`src/rtl/wb_arbiter.sv`:
```
// wb_arbiter: round-robin writeback arbiter feeding a single registered completion broadcast (CDB).
// Ports:
//    clk, rst_n                 clock, asynchronous active-low reset
//    s_valid / s_ready [NSRC]   per-source writeback handshake (source 0 = ALU, 1 = BRU)
//    s_uses_rd, s_epoch, s_rob_idx, s_prd_new, s_data, s_pc
//                               per-source payload, flattened with source i at slice i
//    cur_epoch, flush           front-end epoch and pipeline flush
//    cdb_valid / cdb_ready      registered completion broadcast handshake
//    cdb_uses_rd .. cdb_pc      registered broadcast payload
//    prf_we, prf_waddr, prf_wdata  physical register file write port
`ifndef ROB_W
`define ROB_W 6
`endif
`ifndef PHYS_W
`define PHYS_W 7
`endif

module wb_arbiter #(
   parameter int NSRC = 2
) (
   input  logic                      clk,
   input  logic                      rst_n,
   input  logic [NSRC-1:0]           s_valid,
   output logic [NSRC-1:0]           s_ready,
   input  logic [NSRC-1:0]           s_uses_rd,
   input  logic [2*NSRC-1:0]         s_epoch,
   input  logic [`ROB_W*NSRC-1:0]    s_rob_idx,
   input  logic [`PHYS_W*NSRC-1:0]   s_prd_new,
   input  logic [32*NSRC-1:0]        s_data,
   input  logic [32*NSRC-1:0]        s_pc,
   input  logic [1:0]                cur_epoch,
   input  logic                      flush,
   output logic                      cdb_valid,
   input  logic                      cdb_ready,
   output logic                      cdb_uses_rd,
   output logic [1:0]                cdb_epoch,
   output logic [`ROB_W-1:0]         cdb_rob_idx,
   output logic [`PHYS_W-1:0]        cdb_prd_new,
   output logic [31:0]               cdb_data,
   output logic [31:0]               cdb_pc,
   output logic                      prf_we,
   output logic [`PHYS_W-1:0]        prf_waddr,
   output logic [31:0]               prf_wdata
);
   localparam int RW = NSRC > 1 ? $clog2(NSRC) : 1;
   localparam int PW = 1 + 2 + `ROB_W + `PHYS_W + 64;

   logic [NSRC-1:0] live;
   logic [PW-1:0]   pay [NSRC];
   logic [PW-1:0]   out_q;
   logic            out_vld_q;
   logic [RW-1:0]   rr_q, gnt_idx, cand;
   logic            gnt_any, out_can_accept, fire;

   assign out_can_accept = !out_vld_q || cdb_ready;
   assign fire = rst_n && gnt_any && out_can_accept && !flush;

   genvar i;
   generate
      for (i = 0; i < NSRC; i++) begin : g_src
         assign live[i] = s_valid[i] && (s_epoch[2*i +: 2] == cur_epoch);
         assign pay[i] = {s_uses_rd[i], s_epoch[2*i +: 2], s_rob_idx[`ROB_W*i +: `ROB_W],
                          s_prd_new[`PHYS_W*i +: `PHYS_W], s_data[32*i +: 32], s_pc[32*i +: 32]};
         // stale and flushed requests are accepted and dropped; live ones only on a real fire
         assign s_ready[i] = rst_n && s_valid[i] && (flush || !live[i] || (fire && gnt_idx == RW'(i)));
      end
   endgenerate

   // scan from the farthest candidate back to rr_q so the closest live source wins
   always_comb begin
      gnt_any = 1'b0;
      gnt_idx = rr_q;
      cand    = '0;
      for (int k = NSRC - 1; k >= 0; k--) begin
         cand = RW'((int'(rr_q) + k) % NSRC);
         if (live[cand]) begin
            gnt_any = 1'b1;
            gnt_idx = cand;
         end
      end
   end

   always_ff @(posedge clk or negedge rst_n) begin
      if (!rst_n) begin
         out_vld_q <= 1'b0;
         out_q     <= '0;
         rr_q      <= '0;
      end else if (flush) begin
         out_vld_q <= 1'b0;
      end else if (fire) begin
         out_vld_q <= 1'b1;
         out_q     <= pay[gnt_idx];
         rr_q      <= (gnt_idx == RW'(NSRC - 1)) ? '0 : gnt_idx + 1'b1;
      end else if (cdb_ready) begin
         out_vld_q <= 1'b0;
      end
   end

   assign cdb_valid = out_vld_q;
   assign {cdb_uses_rd, cdb_epoch, cdb_rob_idx, cdb_prd_new, cdb_data, cdb_pc} = out_q;
   assign prf_we    = out_vld_q && cdb_ready && cdb_uses_rd;
   assign prf_waddr = cdb_prd_new;
   assign prf_wdata = cdb_data;
endmodule

```
`config.mk`:
```
export PLATFORM = ihp-sg13g2
export DESIGN_NAME = wb_arbiter
export DESIGN_NICKNAME = d
export VERILOG_FILES = /design/src/rtl/wb_arbiter.sv
export SDC_FILE = /design/constraint.sdc
export NUM_CORES = 1
export LEC_CHECK = 0
export BUFFER_PORTS_ARGS = -buffer_cell sg13g2_buf_1
export CORE_MARGIN = 22
export CORE_UTILIZATION = 40
export CTS_BUF_LIST = sg13g2_buf_4
export CTS_CLUSTER_DIAMETER = 200
export CTS_CLUSTER_SIZE = 7
export DETAILED_ROUTE_END_ITERATION = 7
export GPL_TIMING_DRIVEN = 1
export PLACE_DENSITY = 0.66
export SLEW_MARGIN = 30
export SYNTH_ARGS = -nofsm -noshare
export SYNTH_HDL_FRONTEND = slang
export SYNTH_SLANG_ARGS = --single-unit
```
`constraint.sdc`:
```
create_clock -name clk -period 1.2 [get_ports clk]
set_clock_uncertainty 0.05 [all_clocks]
set_input_delay 0.12 -clock clk [delete_from_list [all_inputs] [get_ports clk]]
set_output_delay 0.12 -clock clk [all_outputs]
set_load 0.05 [all_outputs]
```
`ihp-sg13g2_excerpts/config.mk`:
```
# From ihp-sg13g2/config.mk (excerpt)
# A value set with ?= is a default, which the design's own settings replace.
export DONT_USE_CELLS += \
sg13g2_lgcp_1 \
sg13g2_sighold \
sg13g2_slgcp_1 \
sg13g2_dfrbp_2
export IO_PLACER_V ?= Metal2
export IO_PLACER_H ?= Metal3
export CORE_MARGIN ?= 17.5
export PLACE_DENSITY ?= 0.65
export MIN_ROUTING_LAYER    ?= Metal2
export MAX_ROUTING_LAYER    ?= Metal5
```
`ihp-sg13g2_excerpts/tech.lef`:
```
# From ihp-sg13g2/lef/sg13g2_tech.lef (excerpt)
LAYER Metal1
  TYPE ROUTING ;
  DIRECTION HORIZONTAL ;
  PITCH 0.42 ;
  WIDTH 0.16 ;
END Metal1
LAYER Metal2
  TYPE ROUTING ;
  DIRECTION VERTICAL ;
  PITCH 0.48 ;
  WIDTH 0.20 ;
END Metal2
LAYER Metal3
  TYPE ROUTING ;
  DIRECTION HORIZONTAL ;
  PITCH 0.42 ;
  WIDTH 0.20 ;
END Metal3
LAYER Metal4
  TYPE ROUTING ;
  DIRECTION VERTICAL ;
  PITCH 0.48 ;
  WIDTH 0.20 ;
END Metal4
LAYER Metal5
  TYPE ROUTING ;
  DIRECTION HORIZONTAL ;
  PITCH 0.42 ;
  WIDTH 0.20 ;
END Metal5
# From ihp-sg13g2/lef/sg13g2_stdcell.lef (excerpt)
SITE CoreSite
  CLASS CORE ;
  SIZE 0.48 BY 3.78 ;
END CoreSite
```
`ihp-sg13g2_excerpts/setRC.tcl`:
```
# From ihp-sg13g2/setRC.tcl (excerpt)
# Resistance in kohm and capacitance in pF, per um of wire. Final timing uses extracted values instead.
set_layer_rc -layer Metal2 -resistance 2.53519E-03 -capacitance 1.69121E-04
set_layer_rc -layer Metal3 -resistance 1.54329E-03 -capacitance 1.82832E-04
set_layer_rc -layer Metal4 -resistance 6.31424E-04 -capacitance 1.66454E-04
set_layer_rc -layer Metal5 -resistance 6.84051E-04 -capacitance 8.57431E-05
set_wire_rc -signal -resistance 2.07259E-03 -capacitance 1.73072E-04
set_wire_rc -clock -resistance 2.48603E-03 -capacitance 1.44812E-04
```
`ihp-sg13g2_excerpts/cells.lib`:
```
/* An excerpt, not the whole library; the values are those that the flow read. It holds, for a
   selection of cell families, the type with the most total area after synthesis (run 1). It also
   covers part of the worst setup path after layout (run 1). Delay tables are given for some arcs of
   that path, cut to the rows and columns near its slews and loads. The other tables are samples,
   cut to their first index points. Other cells, attributes and tables are omitted. */
/* ihp-sg13g2/lib/sg13g2_stdcell_typ_1p20V_25C.lib */
library (sg13g2_stdcell_typ_1p20V_25C) {
  delay_model : table_lookup;
  capacitive_load_unit (1,pf);
  leakage_power_unit : "1pW";
  time_unit : "1ns";
  voltage_unit : "1V";
  input_threshold_pct_fall : 50;
  input_threshold_pct_rise : 50;
  nom_temperature : 25;
  nom_voltage : 1.2;
  output_threshold_pct_fall : 50;
  output_threshold_pct_rise : 50;
  slew_lower_threshold_pct_fall : 20;
  slew_lower_threshold_pct_rise : 20;
  slew_upper_threshold_pct_fall : 80;
  slew_upper_threshold_pct_rise : 80;
  operating_conditions (sg13g2_stdcell_typ_1p20V_25C) {
    process : 1;
    temperature : 25;
    voltage : 1.2;
  }
  lu_table_template (TIMING_DELAY_7x7ds1) {
    variable_1 : input_net_transition;
    variable_2 : total_output_net_capacitance;
  }
  power_lut_template (passive_POWER_7x1ds1) {
    variable_1 : input_transition_time;
  }
  cell (sg13g2_a21oi_2) {
    area : 14.5152;
    pin (Y) {
      direction : "output";
      function : "!((A1*A2)+B1)";
      max_capacitance : 0.6;
      timing () {
        related_pin : "A1";
        timing_sense : negative_unate;
        timing_type : combinational;
        cell_rise (TIMING_DELAY_7x7ds1) {
          index_1 ("0.0186, 0.0966");
          index_2 ("0.001, 0.0468");
          values ( \
            "0.0426892, 0.17852", \
            "0.0672979, 0.210893" \
          );
        }
      }
    }
    pin (A1) {
      direction : "input";
      capacitance : 0.00581304;
    }
    pin (A2) {
      direction : "input";
      capacitance : 0.00608028;
    }
    pin (B1) {
      direction : "input";
      capacitance : 0.00564011;
    }
  }
  cell (sg13g2_a221oi_1) {
    area : 14.5152;
    cell_leakage_power : 157.856;
    pin (Y) {
      direction : "output";
      function : "!((A1*A2)+(B1*B2)+C1)";
      max_capacitance : 0.3;
    }
    pin (A1) {
      direction : "input";
      capacitance : 0.00296655;
    }
    pin (A2) {
      direction : "input";
      capacitance : 0.00300247;
    }
    pin (B1) {
      direction : "input";
      capacitance : 0.00292453;
    }
    pin (B2) {
      direction : "input";
      capacitance : 0.00302059;
    }
    pin (C1) {
      direction : "input";
      capacitance : 0.0028559;
    }
  }
  cell (sg13g2_and2_2) {
    area : 10.8864;
    pin (X) {
      direction : "output";
      function : "(A*B)";
      max_capacitance : 0.6;
      timing () {
        related_pin : "A";
        timing_sense : positive_unate;
        timing_type : combinational;
        cell_rise (TIMING_DELAY_7x7ds1) {
          index_1 ("0.0186, 0.0966, 0.174");
          index_2 ("0.001, 0.0468");
          values ( \
            "0.0820807, 0.159907", \
            "0.118442, 0.19711", \
            "0.144467, 0.225039" \
          );
        }
      }
    }
    pin (A) {
      direction : "input";
      capacitance : 0.00253864;
    }
    pin (B) {
      direction : "input";
      capacitance : 0.00255322;
    }
  }
  cell (sg13g2_buf_8) {
    area : 23.5872;
    pin (X) {
      direction : "output";
      function : "A";
      max_capacitance : 2.4;
      timing () {
        related_pin : "A";
        timing_sense : positive_unate;
        timing_type : combinational;
        cell_rise (TIMING_DELAY_7x7ds1) {
          index_1 ("0.0186, 0.0966, 0.174");
          index_2 ("0.001, 0.1872, 0.312");
          values ( \
            "0.0558704, 0.128711, 0.172578", \
            "0.0936785, 0.167695, 0.211413", \
            "0.118276, 0.194256, 0.23788" \
          );
        }
      }
    }
    pin (A) {
      direction : "input";
      capacitance : 0.00856578;
    }
  }
  cell (sg13g2_dfrbpq_1) {
    area : 48.9888;
    cell_leakage_power : 510.516;
    pin (Q) {
      direction : "output";
      function : "IQ";
      max_capacitance : 0.3;
    }
    pin (CLK) {
      direction : "input";
      capacitance : 0.00276968;
      internal_power () {
        rise_power (passive_POWER_7x1ds1) {
          index_1 ("0.0186, 0.0966, 0.174");
          values ( \
            "0.0110468, 0.0106605, 0.0106869" \
          );
        }
      }
    }
    pin (D) {
      direction : "input";
      capacitance : 0.00141962;
    }
    pin (RESET_B) {
      direction : "input";
      capacitance : 0.00508666;
    }
    ff (IQ,IQN) {
      clear : "RESET_B'";
      clocked_on : "CLK";
      next_state : "D";
    }
  }
  cell (sg13g2_dfrbpq_2) {
    area : 50.8032;
    pin (Q) {
      direction : "output";
      function : "IQ";
      max_capacitance : 0.6;
      timing () {
        related_pin : "CLK";
        timing_sense : non_unate;
        timing_type : rising_edge;
        cell_fall (TIMING_DELAY_7x7ds1) {
          index_1 ("0.0186, 0.0966, 0.174");
          index_2 ("0.001, 0.0468, 0.078");
          values ( \
            "0.166796, 0.229169, 0.264228", \
            "0.204373, 0.266674, 0.301771", \
            "0.229688, 0.291984, 0.327085" \
          );
        }
      }
    }
    pin (CLK) {
      direction : "input";
      capacitance : 0.00277906;
    }
    pin (D) {
      direction : "input";
      capacitance : 0.00142328;
    }
    pin (RESET_B) {
      direction : "input";
      capacitance : 0.00513072;
    }
    ff (IQ,IQN) {
      clear : "RESET_B'";
      clocked_on : "CLK";
      next_state : "D";
    }
  }
  cell (sg13g2_inv_1) {
    area : 5.4432;
    cell_leakage_power : 63.0032;
    pin (Y) {
      direction : "output";
      function : "!(A)";
      max_capacitance : 0.3;
    }
    pin (A) {
      direction : "input";
      capacitance : 0.00286745;
    }
  }
  cell (sg13g2_nand2b_2) {
    area : 14.5152;
    pin (Y) {
      direction : "output";
      function : "!(!A_N*B)";
      max_capacitance : 0.6;
      timing () {
        related_pin : "B";
        timing_sense : negative_unate;
        timing_type : combinational;
        cell_rise (TIMING_DELAY_7x7ds1) {
          index_1 ("0.0186, 0.0966, 0.174");
          index_2 ("0.001, 0.0468, 0.078");
          values ( \
            "0.0202435, 0.0865096, 0.129812", \
            "0.0386663, 0.129232, 0.174052", \
            "0.0476274, 0.162803, 0.213004" \
          );
        }
      }
    }
    pin (A_N) {
      direction : "input";
      capacitance : 0.00219968;
    }
    pin (B) {
      direction : "input";
      capacitance : 0.00561566;
    }
  }
  cell (sg13g2_nand3b_1) {
    area : 12.7008;
    pin (Y) {
      direction : "output";
      function : "!(!A_N*B*C)";
      max_capacitance : 0.3;
      timing () {
        related_pin : "B";
        timing_sense : negative_unate;
        timing_type : combinational;
        cell_fall (TIMING_DELAY_7x7ds1) {
          index_1 ("0.0186, 0.0966, 0.174");
          index_2 ("0.001, 0.0234");
          values ( \
            "0.0562315, 0.19242", \
            "0.0810279, 0.225939", \
            "0.0980159, 0.25704" \
          );
        }
      }
    }
    pin (A_N) {
      direction : "input";
      capacitance : 0.00222256;
    }
    pin (B) {
      direction : "input";
      capacitance : 0.00297309;
    }
    pin (C) {
      direction : "input";
      capacitance : 0.00298984;
    }
  }
  cell (sg13g2_nor4_2) {
    area : 21.7728;
    cell_leakage_power : 199.535;
    pin (Y) {
      direction : "output";
      function : "!(A+B+C+D)";
      max_capacitance : 0.6;
    }
    pin (A) {
      direction : "input";
      capacitance : 0.00575888;
    }
    pin (B) {
      direction : "input";
      capacitance : 0.00571716;
    }
    pin (C) {
      direction : "input";
      capacitance : 0.00567206;
    }
    pin (D) {
      direction : "input";
      capacitance : 0.00553397;
    }
  }
}
```
Use of the excerpt's cells after synthesis (run 1)
{"cell": "dfrbpq_1", "count": 82, "total_area_um2": 4017.1}
{"cell": "nor4_2", "count": 79, "total_area_um2": 1720.1}
{"cell": "inv_1", "count": 242, "total_area_um2": 1317.3}
{"cell": "a221oi_1", "count": 80, "total_area_um2": 1161.2}
{"cell": "buf_8", "count": 43, "total_area_um2": 1014.2}
{"cell": "nand2b_2", "count": 1, "total_area_um2": 14.5}
{"cell": "nand3b_1", "count": 1, "total_area_um2": 12.7}
{"cell": "other types (22)", "count": 275, "total_area_um2": 3367.5}
{"cell": "total", "count": 803, "total_area_um2": 12624.6}

Worst setup path after layout (run 1), arc by arc
With extracted wires. A load is pins plus wire; the timer also models wire resistance, so a delay can differ from the table's value at that load.
{"block": "layout_launch", "kind": "reg2out", "launch_clk_at_ns": 0.3030}
{"cell": "dfrbpq_2", "pins": "CLK to Q", "edges": "rise to fall", "input_wire_delay_ns": 0.0000, "input_slew_ns": 0.0497, "fanout": 2, "load_pF": 0.0113, "cell_delay_ns": 0.1958, "out_arrival_ns": 0.4988}
{"cell": "nand2b_2", "pins": "B to Y", "edges": "fall to rise", "input_wire_delay_ns": 0.0001, "input_slew_ns": 0.0308, "fanout": 3, "load_pF": 0.0129, "cell_delay_ns": 0.0413, "out_arrival_ns": 0.5402}
{"cell": "and2_2", "pins": "A to X", "edges": "rise to rise", "input_wire_delay_ns": 0.0002, "input_slew_ns": 0.0445, "fanout": 2, "load_pF": 0.0173, "cell_delay_ns": 0.1218, "out_arrival_ns": 0.6622}
{"cell": "buf_8", "pins": "A to X", "edges": "rise to rise", "input_wire_delay_ns": 0.0003, "input_slew_ns": 0.0521, "fanout": 2, "load_pF": 0.0113, "cell_delay_ns": 0.0762, "out_arrival_ns": 0.7386}
{"cell": "nand3b_1", "pins": "B to Y", "edges": "rise to fall", "input_wire_delay_ns": 0.0001, "input_slew_ns": 0.0208, "fanout": 1, "load_pF": 0.0079, "cell_delay_ns": 0.0986, "out_arrival_ns": 0.8374}
{"cell": "a21oi_2", "pins": "A1 to Y", "edges": "fall to rise", "input_wire_delay_ns": 0.0001, "input_slew_ns": 0.0890, "fanout": 1, "load_pF": 0.0195, "cell_delay_ns": 0.1224, "out_arrival_ns": 0.9598}
{"cell": "buf_8", "pins": "A to X", "edges": "rise to rise", "input_wire_delay_ns": 0.0006, "input_slew_ns": 0.1087, "fanout": 1, "load_pF": 0.0556, "cell_delay_ns": 0.1189, "out_arrival_ns": 1.0794}
{"block": "layout_capture", "arrival_ns": 1.0803, "required_ns": 1.0300, "path_slack_ns": -0.0503}

==> results.py, run 1 <==
metrics = {
    "sta": {
        "setup_tns_ns": -0.0503,
        "final_hold_viol_count": 0,
        "final.period_utilization_pct": 104,
        "rsz0062_at_grt": "yes",
        "max_slew_margin_pct": 89.8,
        "tightest_slew_ns": 0.256,
        "setup_viol": 1,
        "drv_fanout": 1,
        "fin_crit_ns": 1.25,
        "holdWs_ns": 0.0405,
        "worst_slack_ns": -0.0503,
        "slew_violations": 0,
        "max_freq_ghz": 0.800,
    },
    "route": {
        "drt-total-wl_um": 36700,
        "drc_errors": 0,
        "dr.pass1.iters": 5,
        "ant_nets": 0,
        "num_vias": 7052,
        "drtIter0Drc": 492,
        "via_per_inst": 5.80,
        "wire_per_inst_um": 30.2,
    },
    "synth": {
        "synth_top_area_cell": "dfrbpq_1",
        "synth_ff_type": "dfrbpq_1",
        "synth-seq-cells": 82,
        "syn_avg_cell_area_sq_um": 15.7,
        "ys_seq_area_share_pct": 31.8,
        "yosysTopAreaCellShare_pct": 31.8,
        "yosys.cell_count.top_type": "inv_1",
        "syn_nets": 971,
        "yosys_warnings": 1,
        "ys_types": 29,
        "synth_common_cells": "inv_1, dfrbpq_1, nor4_1, a221oi_1, or3_1",
        "synth_area_leaders": "dfrbpq_1, nor4_2, inv_1, a221oi_1, or3_1",
        "synthCells": 803,
        "syn_area_sq_mm": 0.0126,
    },
    "floorplanning": {
        "row_count": 46,
        "io_pins": 291,
        "die_area_sq_mm": 0.0491,
        "start_util_pct": 41.0,
        "coreArea_sq_mm": 0.0308,
        "die_h_um": 222,
        "taps": 0,
        "die_w_um": 222,
    },
    "critical_path": {
        "slowest_delay_ns": 0.20,
        "r2r_cells": 8,
        "cp.required_ns": 1.03,
        "cp.depth": 6,
        "path_cells": "nand2b_2 > and2_2 > buf_8 > nand3b_1 > a21oi_2 > buf_8",
        "r2r_end": "out_q[34]$_DFFE_PN0P_",
        "worst_ep_arrival_time_ns": 1.08,
        "cp_max_fo": 3,
        "slowest_stage": "dfrbpq_2",
        "setup.worst_path.end_class": "output pin",
        "crit_family": "simple AND/OR/NAND/NOR gates",
        "startpoint_type": "flip-flop",
        "r2r-start": "cdb_valid$_DFFE_PN0P_",
        "crit_end": "s_ready[1]",
        "critical_path_class": "reg2out",
        "cp-startpoint": "cdb_valid$_DFFE_PN0P_",
        "r2r_slack_ns": 0.01,
        "cpMostUsedCell": "buf_8",
        "worstPathBufferInverterCount": 2,
    },
    "clock_tree": {
        "cts_root_buf": "buf_4",
        "tritoncts": "built",
        "cts.htree.levels": 4,
        "cts_num_sinks": 82,
        "hold_buffers": 0,
        "clk_path_buf_depth": 2,
        "clk_latency_ns": 0.30,
        "numCtsBuffers": 17,
        "clk_pin_slew_ns": 0.05,
    },
    "global_route": {
        "antenna_found_initial": 0,
        "grt.overflow.total": 0,
        "grt_max_degree": 17,
        "grt_first_pass_wirelength_um": 54000,
        "grtUsageTotal_pct": 9.81,
        "grt_pass1_vias": 7318,
    },
    "finish": {
        "n_antenna_cell": 0,
        "fin_nets": 1372,
        "area_growth_pct": 28.9,
        "drive_above_1_share_pct": 23.8,
        "fillers": 1827,
        "multiInputGateArea_sq_mm": 0.00532,
        "final_util_pct": 52.9,
        "final_cells": 1216,
        "seqCellArea_sq_mm": 0.00402,
    },
    "power": {
        "peakVddDrop_uv": 14400,
        "fin_total_pwr_w": 0.0120,
        "power.density_mw_per_mm2": 740,
        "p_leak_nw": 1000,
    },
    "placement": {
        "port_buffers": 290,
        "dp.cells": 1169,
        "hpwl_um": 30400,
        "routabilityCongestion": 0.586,
    },
    "status": {
        "violations": "fanout limit, setup timing",
        "status": "complete, but fails checks",
    },
    "worst_hold_path": {
        "holdCritPathClass": "in2reg",
    },
    "job": {
        "maxCapViolations": 0,
    },
}
==> worst min-delay path, delay by kind of cell <==
family / cells / cell delay, ns
AND/OR/NAND/NOR: 2 / 0.17
buffers and inverters: 2 / 0.08
==> layout by cell type (no fill, tap or decap), drive strengths merged <==
cell | netlist | final
nand3b | 1 | 1
and3 | 2 | 2
nor3 | 4 | 4
nor4 | 161 | 161
nand2 | 3 | 3
xnor2 | 2 | 2
nand2b | 1 | 1
dfrbpq | 82 | 82
buf | 129 | 528
xor2 | 4 | 4
a21oi | 3 | 3
and4 | 1 | 1
a22oi | 1 | 1
inv | 242 | 256
a221oi | 80 | 80
nand3 | 1 | 1
o21ai | 2 | 2
or3 | 81 | 81
nor2b | 1 | 1
nor2 | 1 | 1
and2 | 1 | 1
==> routing by layer <==
layer | GRT usage (%) | wire [um] | vias up
Metal4 | 0.382 | 1470 | 2
Metal3 | 15.0 | 15800 | 251
Metal5 | 0 | 7 | -
Metal2 | 25.0 | 19500 | 3174
Metal1 | - | - | 3625
==> metrics by stage <==
step                worst slack, ns  cell area [sq um]
global route                 -0.153              16300
floorplan                   0.00658              12600
finish                      -0.0503              16300
global placement            -0.0915              15400
CTS                         -0.0937              15900
detailed placement           -0.169              15400
==> kinds of logic after synthesis <==
group | share of synthesized area [%]
AND/OR/NAND/NOR | 30.2
flip-flops | 31.8
buffers and inverters | 27.6
XOR/XNOR | 0.690
AO/OA/AOI/OAI | 9.64
==> cell type report <==
class,instances,share of cell area [%]
multi-input combinational,350,32.7
timing repair buffer,511,32.5
sequential,82,24.7
inverter,242,8.10
clock buffer,17,1.52
clock inverter,14,0.468
==> state kept, by name, indices dropped and copies added (netlist names) <==
register and count:
out_q 80, cdb_valid 1, rr_q 1
==> worst min-delay path by stage <==
stage / from / endpoint / slack (ns) / cells after the start
floorplan: flush / cdb_valid$_DFFE_PN0P_ / 0.15 / 1
global placement: rr_q$_DFFE_PN0P_ / rr_q$_DFFE_PN0P_ / 0.30 / 2
detailed placement: rr_q$_DFFE_PN0P_ / rr_q$_DFFE_PN0P_ / 0.30 / 2
CTS: s_pc[16] / out_q[16]$_DFFE_PN0P_ / 0.02 / 4
global route: s_data[7] / out_q[39]$_DFFE_PN0P_ / 0.01 / 4
finish: s_pc[13] / out_q[13]$_DFFE_PN0P_ / 0.04 / 4
==> repair_timing <==
| item | CTS | global route |
|---|---|---|
| setup buffers | 9 | 10 |
| pin swaps | 6 | 10 |
| resized for setup | 13 | 41 |
| cloned | 0 | 0 |
| setup endpoints to repair | 16 | 59 |
==> power breakdown <==
part           total [W]  switching [W]  internal [W]
Clock            0.00126       0.000706      0.000552
Sequential       0.00537       0.000402       0.00497
Combinational    0.00541        0.00385       0.00155
Note: power is estimated with default switching activity, not from simulation.
==> run 2, diff against run 1 <==
--- a/config.mk
+++ b/config.mk
@@ -14,6 +14,7 @@
 export DETAILED_ROUTE_END_ITERATION = 7
 export GPL_TIMING_DRIVEN = 1
 export PLACE_DENSITY = 0.66
+export RECOVER_POWER = 25
 export SLEW_MARGIN = 30
 export SYNTH_ARGS = -nofsm -noshare
 export SYNTH_HDL_FRONTEND = slang
==> run 2 against run 1 <==
  * The run still ends with fanout limit, setup timing unresolved
  * Sequential power is essentially flat
  * Total power is essentially flat
  * Cell count is the same
  * Utilization shrank 0.059 points
  * Worst setup slack lost 0.011 ns
  * Critical path depth is the same
  * Final area shrank 0.11%
  * Combinational power is essentially flat
==> results.py, run 2 (synthesis results as in run 1) <==
metrics = {
    "sta": {
        "final_hold_viol_count": 0,
        "fin_crit_ns": 1.26,
        "tightest_slew_ns": 0.259,
        "max_slew_margin_pct": 89.7,
        "rsz0062_at_grt": "yes",
        "slew_violations": 0,
        "final.period_utilization_pct": 105,
        "worst_slack_ns": -0.0616,
        "max_freq_ghz": 0.793,
        "drv_fanout": 1,
        "setup_viol": 1,
        "setup_tns_ns": -0.0616,
    },
    "finish": {
        "final_common_cell": "buf_1",
        "largest-register": "out_q",
        "fillers": 1833,
        "area_growth_pct": 28.8,
        "drive_above_1_share_pct": 23.2,
        "final_area_sq_mm": 0.0163,
        "final_cell_mix": "buf_1, inv_1, nor4_2",
        "fin_nets": 1372,
        "largest_reg_flops": 80,
        "n_antenna_cell": 0,
    },
    "floorplanning": {
        "die_area_sq_mm": 0.0491,
        "start_util_pct": 41.0,
        "coreArea_sq_mm": 0.0308,
        "die_h_um": 222,
        "die_w_um": 222,
        "taps": 0,
        "io_pins": 291,
        "row_count": 46,
    },
    "route": {
        "dr.pass1.iters": 4,
        "ant_nets": 0,
        "via_per_inst": 5.79,
        "drtIter0Drc": 523,
        "num_vias": 7040,
        "drt-total-wl_um": 36700,
        "wire_per_inst_um": 30.2,
        "drc_errors": 0,
    },
    "clock_tree": {
        "clk_path_buf_depth": 2,
        "tritoncts": "built",
        "clk_latency_ns": 0.30,
        "hold_buffers": 0,
        "cts_root_buf": "buf_4",
        "numCtsBuffers": 17,
        "cts.htree.levels": 4,
        "cts_num_sinks": 82,
        "clk_pin_slew_ns": 0.05,
    },
    "global_route": {
        "grt_pass1_vias": 7318,
        "grt_max_degree": 17,
        "antenna_found_initial": 0,
        "grtUsageTotal_pct": 9.81,
        "grt.overflow.total": 0,
        "grt_first_pass_wirelength_um": 54000,
    },
    "placement": {
        "pre_cts_slack_ns": -0.169,
        "port_buffers": 290,
        "hpwl_um": 30400,
        "routabilityCongestion": 0.586,
        "placed_area_sq_mm": 0.0154,
    },
    "worst_hold_path": {
        "hold_end": "out_q[13]$_DFFE_PN0P_",
        "holdPathStages": 4,
        "min_from": "s_pc[13]",
        "holdCritPathClass": "in2reg",
    },
    "critical_path": {
        "slowest_delay_ns": 0.20,
        "r2r-start": "cdb_valid$_DFFE_PN0P_",
        "slowest_stage": "dfrbpq_2",
        "startpoint_type": "flip-flop",
        "worstPathBufferInverterCount": 2,
        "setup.worst_path.end_class": "output pin",
        "critical_path_class": "reg2out",
        "worst_ep_arrival_time_ns": 1.09,
        "path_cells": "nand2b_2 > and2_2 > buf_8 > nand3b_1 > a21oi_2 > buf_8",
        "r2r_cells": 8,
        "r2r_end": "out_q[34]$_DFFE_PN0P_",
        "r2r_slack_ns": 0.01,
        "cpMostUsedCell": "buf_8",
        "crit_family": "simple AND/OR/NAND/NOR gates",
        "cp.required_ns": 1.03,
        "cp_max_fo": 3,
    },
    "power": {
        "p_leak_nw": 1000,
        "peakVddDrop_uv": 14400,
        "power.density_mw_per_mm2": 740,
    },
    "job": {
        "maxCapViolations": 0,
    },
    "status": {
        "violations": "fanout limit, setup timing",
        "status": "complete, but fails checks",
    },
}
[run 2: cell types whose count changed in the layout (fill, tap and decap cells not counted)]
cell   previous run  this run
buf_4            62        61
buf_2            57        51
buf_1           346       353
[run 2: final cells by class]
class	instances	area, sq um	area share [%]
multi-input cells	350	5320	32.7
repair buffers	511	5280	32.5
flip-flops and latches	82	4020	24.7
inverters	242	1320	8.11
clock buffers	17	247	1.52
clock inverters	14	76.2	0.469
[run 2: repair_timing]
action | 4_1_cts | 5_1_grt
resized for setup | 13 | 41
setup endpoints to repair | 16 | 59
pin swaps | 6 | 10
setup buffers | 9 | 10
[run 2: power breakdown]
part	internal, W	switching [W]
registers	0.00497	0.000402
logic	0.00155	0.00385
clock network	0.000552	0.000705
[run 2: stage by stage]
step	std cells	utilization [%]	power, W	hold WS, ns
floorplan	803	-	0.00933	0.152
global placement	1165	50.0	0.0107	0.296
detailed placement	1169	50.1	0.0108	0.303
CTS	1209	51.6	0.0121	0.0172
global route	1216	52.8	0.0126	0.0113
finish	1216	52.8	0.0120	0.0400
[run 2: worst max path at each step]
| stage | from | end | slack [ns] | cells past startpoint |
|---|---|---|---|---|
| after CTS | cdb_valid$_DFFE_PN0P_ | s_ready[1] | -0.09 | 6 |
| after global placement | cur_epoch[0] | s_ready[0] | -0.09 | 7 |
| after global routing | cdb_valid$_DFFE_PN0P_ | s_ready[1] | -0.15 | 6 |
| after floorplan | s_epoch[2] | s_ready[0] | 0.007 | 6 |
| final | cdb_valid$_DFFE_PN0P_ | s_ready[1] | -0.06 | 6 |
| after detailed placement | rst_n | out_q[23]$_DFFE_PN0P_ | -0.17 | 8 |
[run 2: worst register-to-register path: cells and delay by family (launching register included)]
family	cells	stage delay [ns]
AOI/OAI and AO/OA	1	0.08
buffers and inverters	4	0.36
DFF	1	0.20
and+or+nand+nor	3	0.38
[run 2: layer usage]
layer | part of all wire, % | GRT usage (%) | vias up | wire length (um)
Metal1 | - | - | 3628 | -
Metal3 | 43 | 15.0 | 240 | 15700
Metal4 | 3.9 | 0.382 | 2 | 1440
Metal2 | 53 | 25.0 | 3170 | 19500
Metal5 | 0.022 | 0 | - | 8
==> run 3, diff against run 2 <==
--- a/config.mk
+++ b/config.mk
@@ -6,6 +6,7 @@
 export NUM_CORES = 1
 export LEC_CHECK = 0
 export BUFFER_PORTS_ARGS = -buffer_cell sg13g2_buf_1
+export CORE_ASPECT_RATIO = 0.9
 export CORE_MARGIN = 22
 export CORE_UTILIZATION = 40
 export CTS_BUF_LIST = sg13g2_buf_4
==> run 3 against run 2 <==
  * The flow still finishes with violations (fanout limit, setup timing)
  * Combinational power about the same
  * Hold slack worse by 0.0022 ns
  * Non-clock buffer count grew 9
  * Maximum frequency up 0.70%
  * Utilization fell by 0.18 points
  * Global-route usage down 0.35 points
  * Final area grew 0.49%
  * Die area about the same
  * Critical path type unchanged
==> results.py, run 3 (synthesis results as in run 1) <==
metrics = {
    "status": {
        "status": "complete, but fails checks",
        "violations": "fanout limit, setup timing",
    },
    "worst_hold_path": {
        "holdCritPathClass": "in2reg",
        "hold_end": "out_q[16]$_DFFE_PN0P_",
        "holdPathStages": 4,
        "min_from": "s_pc[16]",
    },
    "route": {
        "wire_per_inst_um": 29.1,
        "drt-total-wl_um": 35600,
        "ant_nets": 0,
        "drtIter0Drc": 383,
        "metal2_length_um": 18900,
        "route.metal3.wl_um": 16100,
        "num_vias": 6924,
        "drc_errors": 0,
        "dr.pass1.iters": 4,
        "metal4_length_um": 625,
        "via_per_inst": 5.65,
    },
    "power": {
        "clockPowerShare_pct": 10.5,
        "p_sw_share_pct": 41.3,
        "p_leak_nw": 1020,
        "power.density_mw_per_mm2": 737,
        "combPwrFrac_pct": 45.1,
        "intPower_w": 0.00707,
        "power.switching_w": 0.00497,
        "peakVddDrop_uv": 16700,
        "seqPwrFrac_pct": 44.5,
    },
    "sta": {
        "tightest_slew_ns": 0.261,
        "final_hold_viol_count": 0,
        "worst_slack_ns": -0.0528,
        "slew_violations": 0,
        "rsz0062_at_grt": "yes",
        "max_slew_margin_pct": 89.6,
        "max_freq_ghz": 0.798,
        "fin_crit_ns": 1.25,
        "setup_viol": 14,
        "drv_fanout": 1,
        "holdWs_ns": 0.0377,
        "final.period_utilization_pct": 104,
    },
    "global_route": {
        "grt.overflow.total": 0,
        "antenna_found_initial": 0,
        "grt_pass1_vias": 7311,
        "grt_first_pass_wirelength_um": 52900,
        "grtUsageTotal_pct": 9.46,
        "grt_max_degree": 17,
    },
    "critical_path": {
        "critical_path_class": "reg2out",
        "cp.required_ns": 1.03,
        "r2r-start": "cdb_valid$_DFFE_PN0P_",
        "r2r_cells": 8,
        "startpoint_type": "flip-flop",
        "worst_ep_arrival_time_ns": 1.08,
        "r2r_slack_ns": -0.04,
        "cp-startpoint": "cdb_valid$_DFFE_PN0P_",
        "setup.worst_path.end_class": "output pin",
        "r2r_end": "out_q[59]$_DFFE_PN0P_",
        "cp_max_fo": 2,
    },
    "finish": {
        "final_common_cell": "buf_1",
        "fin_nets": 1381,
        "final_area_sq_mm": 0.0163,
        "largest-register": "out_q",
        "final_cell_mix": "buf_1, inv_1, nor4_2",
        "fillers": 1843,
        "largest_reg_flops": 80,
        "drive_above_1_share_pct": 22.0,
        "n_antenna_cell": 0,
        "area_growth_pct": 29.4,
    },
    "floorplanning": {
        "die_area_sq_mm": 0.0492,
        "coreArea_sq_mm": 0.0311,
        "io_pins": 291,
        "die_h_um": 213,
        "start_util_pct": 40.7,
        "die_w_um": 231,
        "row_count": 44,
        "taps": 0,
    },
    "job": {
        "maxCapViolations": 0,
    },
    "clock_tree": {
        "hold_buffers": 0,
        "clk_pin_slew_ns": 0.05,
        "cts_root_buf": "buf_4",
        "cts_num_sinks": 82,
        "clk_latency_ns": 0.30,
        "tritoncts": "built",
        "cts.htree.levels": 4,
        "numCtsBuffers": 17,
        "clk_path_buf_depth": 2,
    },
    "placement": {
        "pre_cts_slack_ns": -0.0993,
        "placed_area_sq_mm": 0.0156,
        "hpwl_um": 29400,
        "port_buffers": 290,
        "routabilityCongestion": 0.608,
    },
}
run 3: changes by cell type in the layout (fill, tap and decap cells not counted), sizes merged:
cell	before	now
buf	528	537
run 3: power groups by stage:
stage          clock network (W)  registers [W]  logic [W]
6_report                 0.00126        0.00536    0.00543
3_5_place_dp                   0        0.00541    0.00538
3_3_place_gp                   0        0.00538    0.00536
5_1_grt                  0.00140        0.00543    0.00579
2_1_floorplan                  0        0.00689    0.00244
4_1_cts                  0.00128        0.00536    0.00542
run 3: worst max path at each step:
stage | to | slack, ns | depth (start not counted)
finish | s_ready[1] | -0.05 | 6
global route | s_ready[1] | -0.14 | 6
CTS | s_ready[1] | -0.09 | 7
detailed placement | out_q[28]$_DFFE_PN0P_ | -0.1 | 7
global placement | out_q[61]$_DFFE_PN0P_ | -0.1 | 7
floorplan | s_ready[0] | 0.007 | 6
run 3: layer usage:
metal | global-route usage [%] | vias up | part of all wire (%)
Metal3 | 15.6 | 130 | 45
Metal5 | 0 | - | 0
Metal1 | - | 3641 | -
Metal2 | 23.1 | 3153 | 53
Metal4 | 0 | 0 | 1.8
run 3: repair_timing:
| action | in CTS | in global routing |
|---|---|---|
| endpoints found under the hold margin | 0 | 0 |
| gates resized for setup | 10 | 35 |
| pin swaps | 4 | 21 |
| setup buffers | 10 | 6 |
| endpoints found under the setup margin | 15 | 83 |
run 3: critical path: stages (launching register included):
cell and delay, ns:
dfrbpq_2 0.20, nand2b_2 0.05, and2_2 0.13, buf_8 0.08, nand3b_1 0.10, a21oi_2 0.12, buf_8 0.12
run 3: final cells by class:
class | instances | area [sq um] | share of cell area, %
clock buffer | 17 | 247 | 1.51
clock inverter | 14 | 76.2 | 0.466
inverter | 242 | 1320 | 8.07
multi-input combinational | 350 | 5340 | 32.7
sequential | 82 | 4020 | 24.6
timing repair buffer | 520 | 5340 | 32.7
run 3: metrics by stage:
| stage | total power, W | util, % | TNS [ns] | instances |
|---|---|---|---|---|
| floorplan | 0.00933 | - | 0 | 803 |
| global placement | 0.0107 | 50.1 | -4.20 | 1180 |
| detailed placement | 0.0108 | 50.1 | -5.43 | 1180 |
| CTS | 0.0121 | 51.6 | -1.37 | 1221 |
| global route | 0.0126 | 52.6 | -4.74 | 1225 |
| finish | 0.0120 | 52.6 | -0.331 | 1225 |
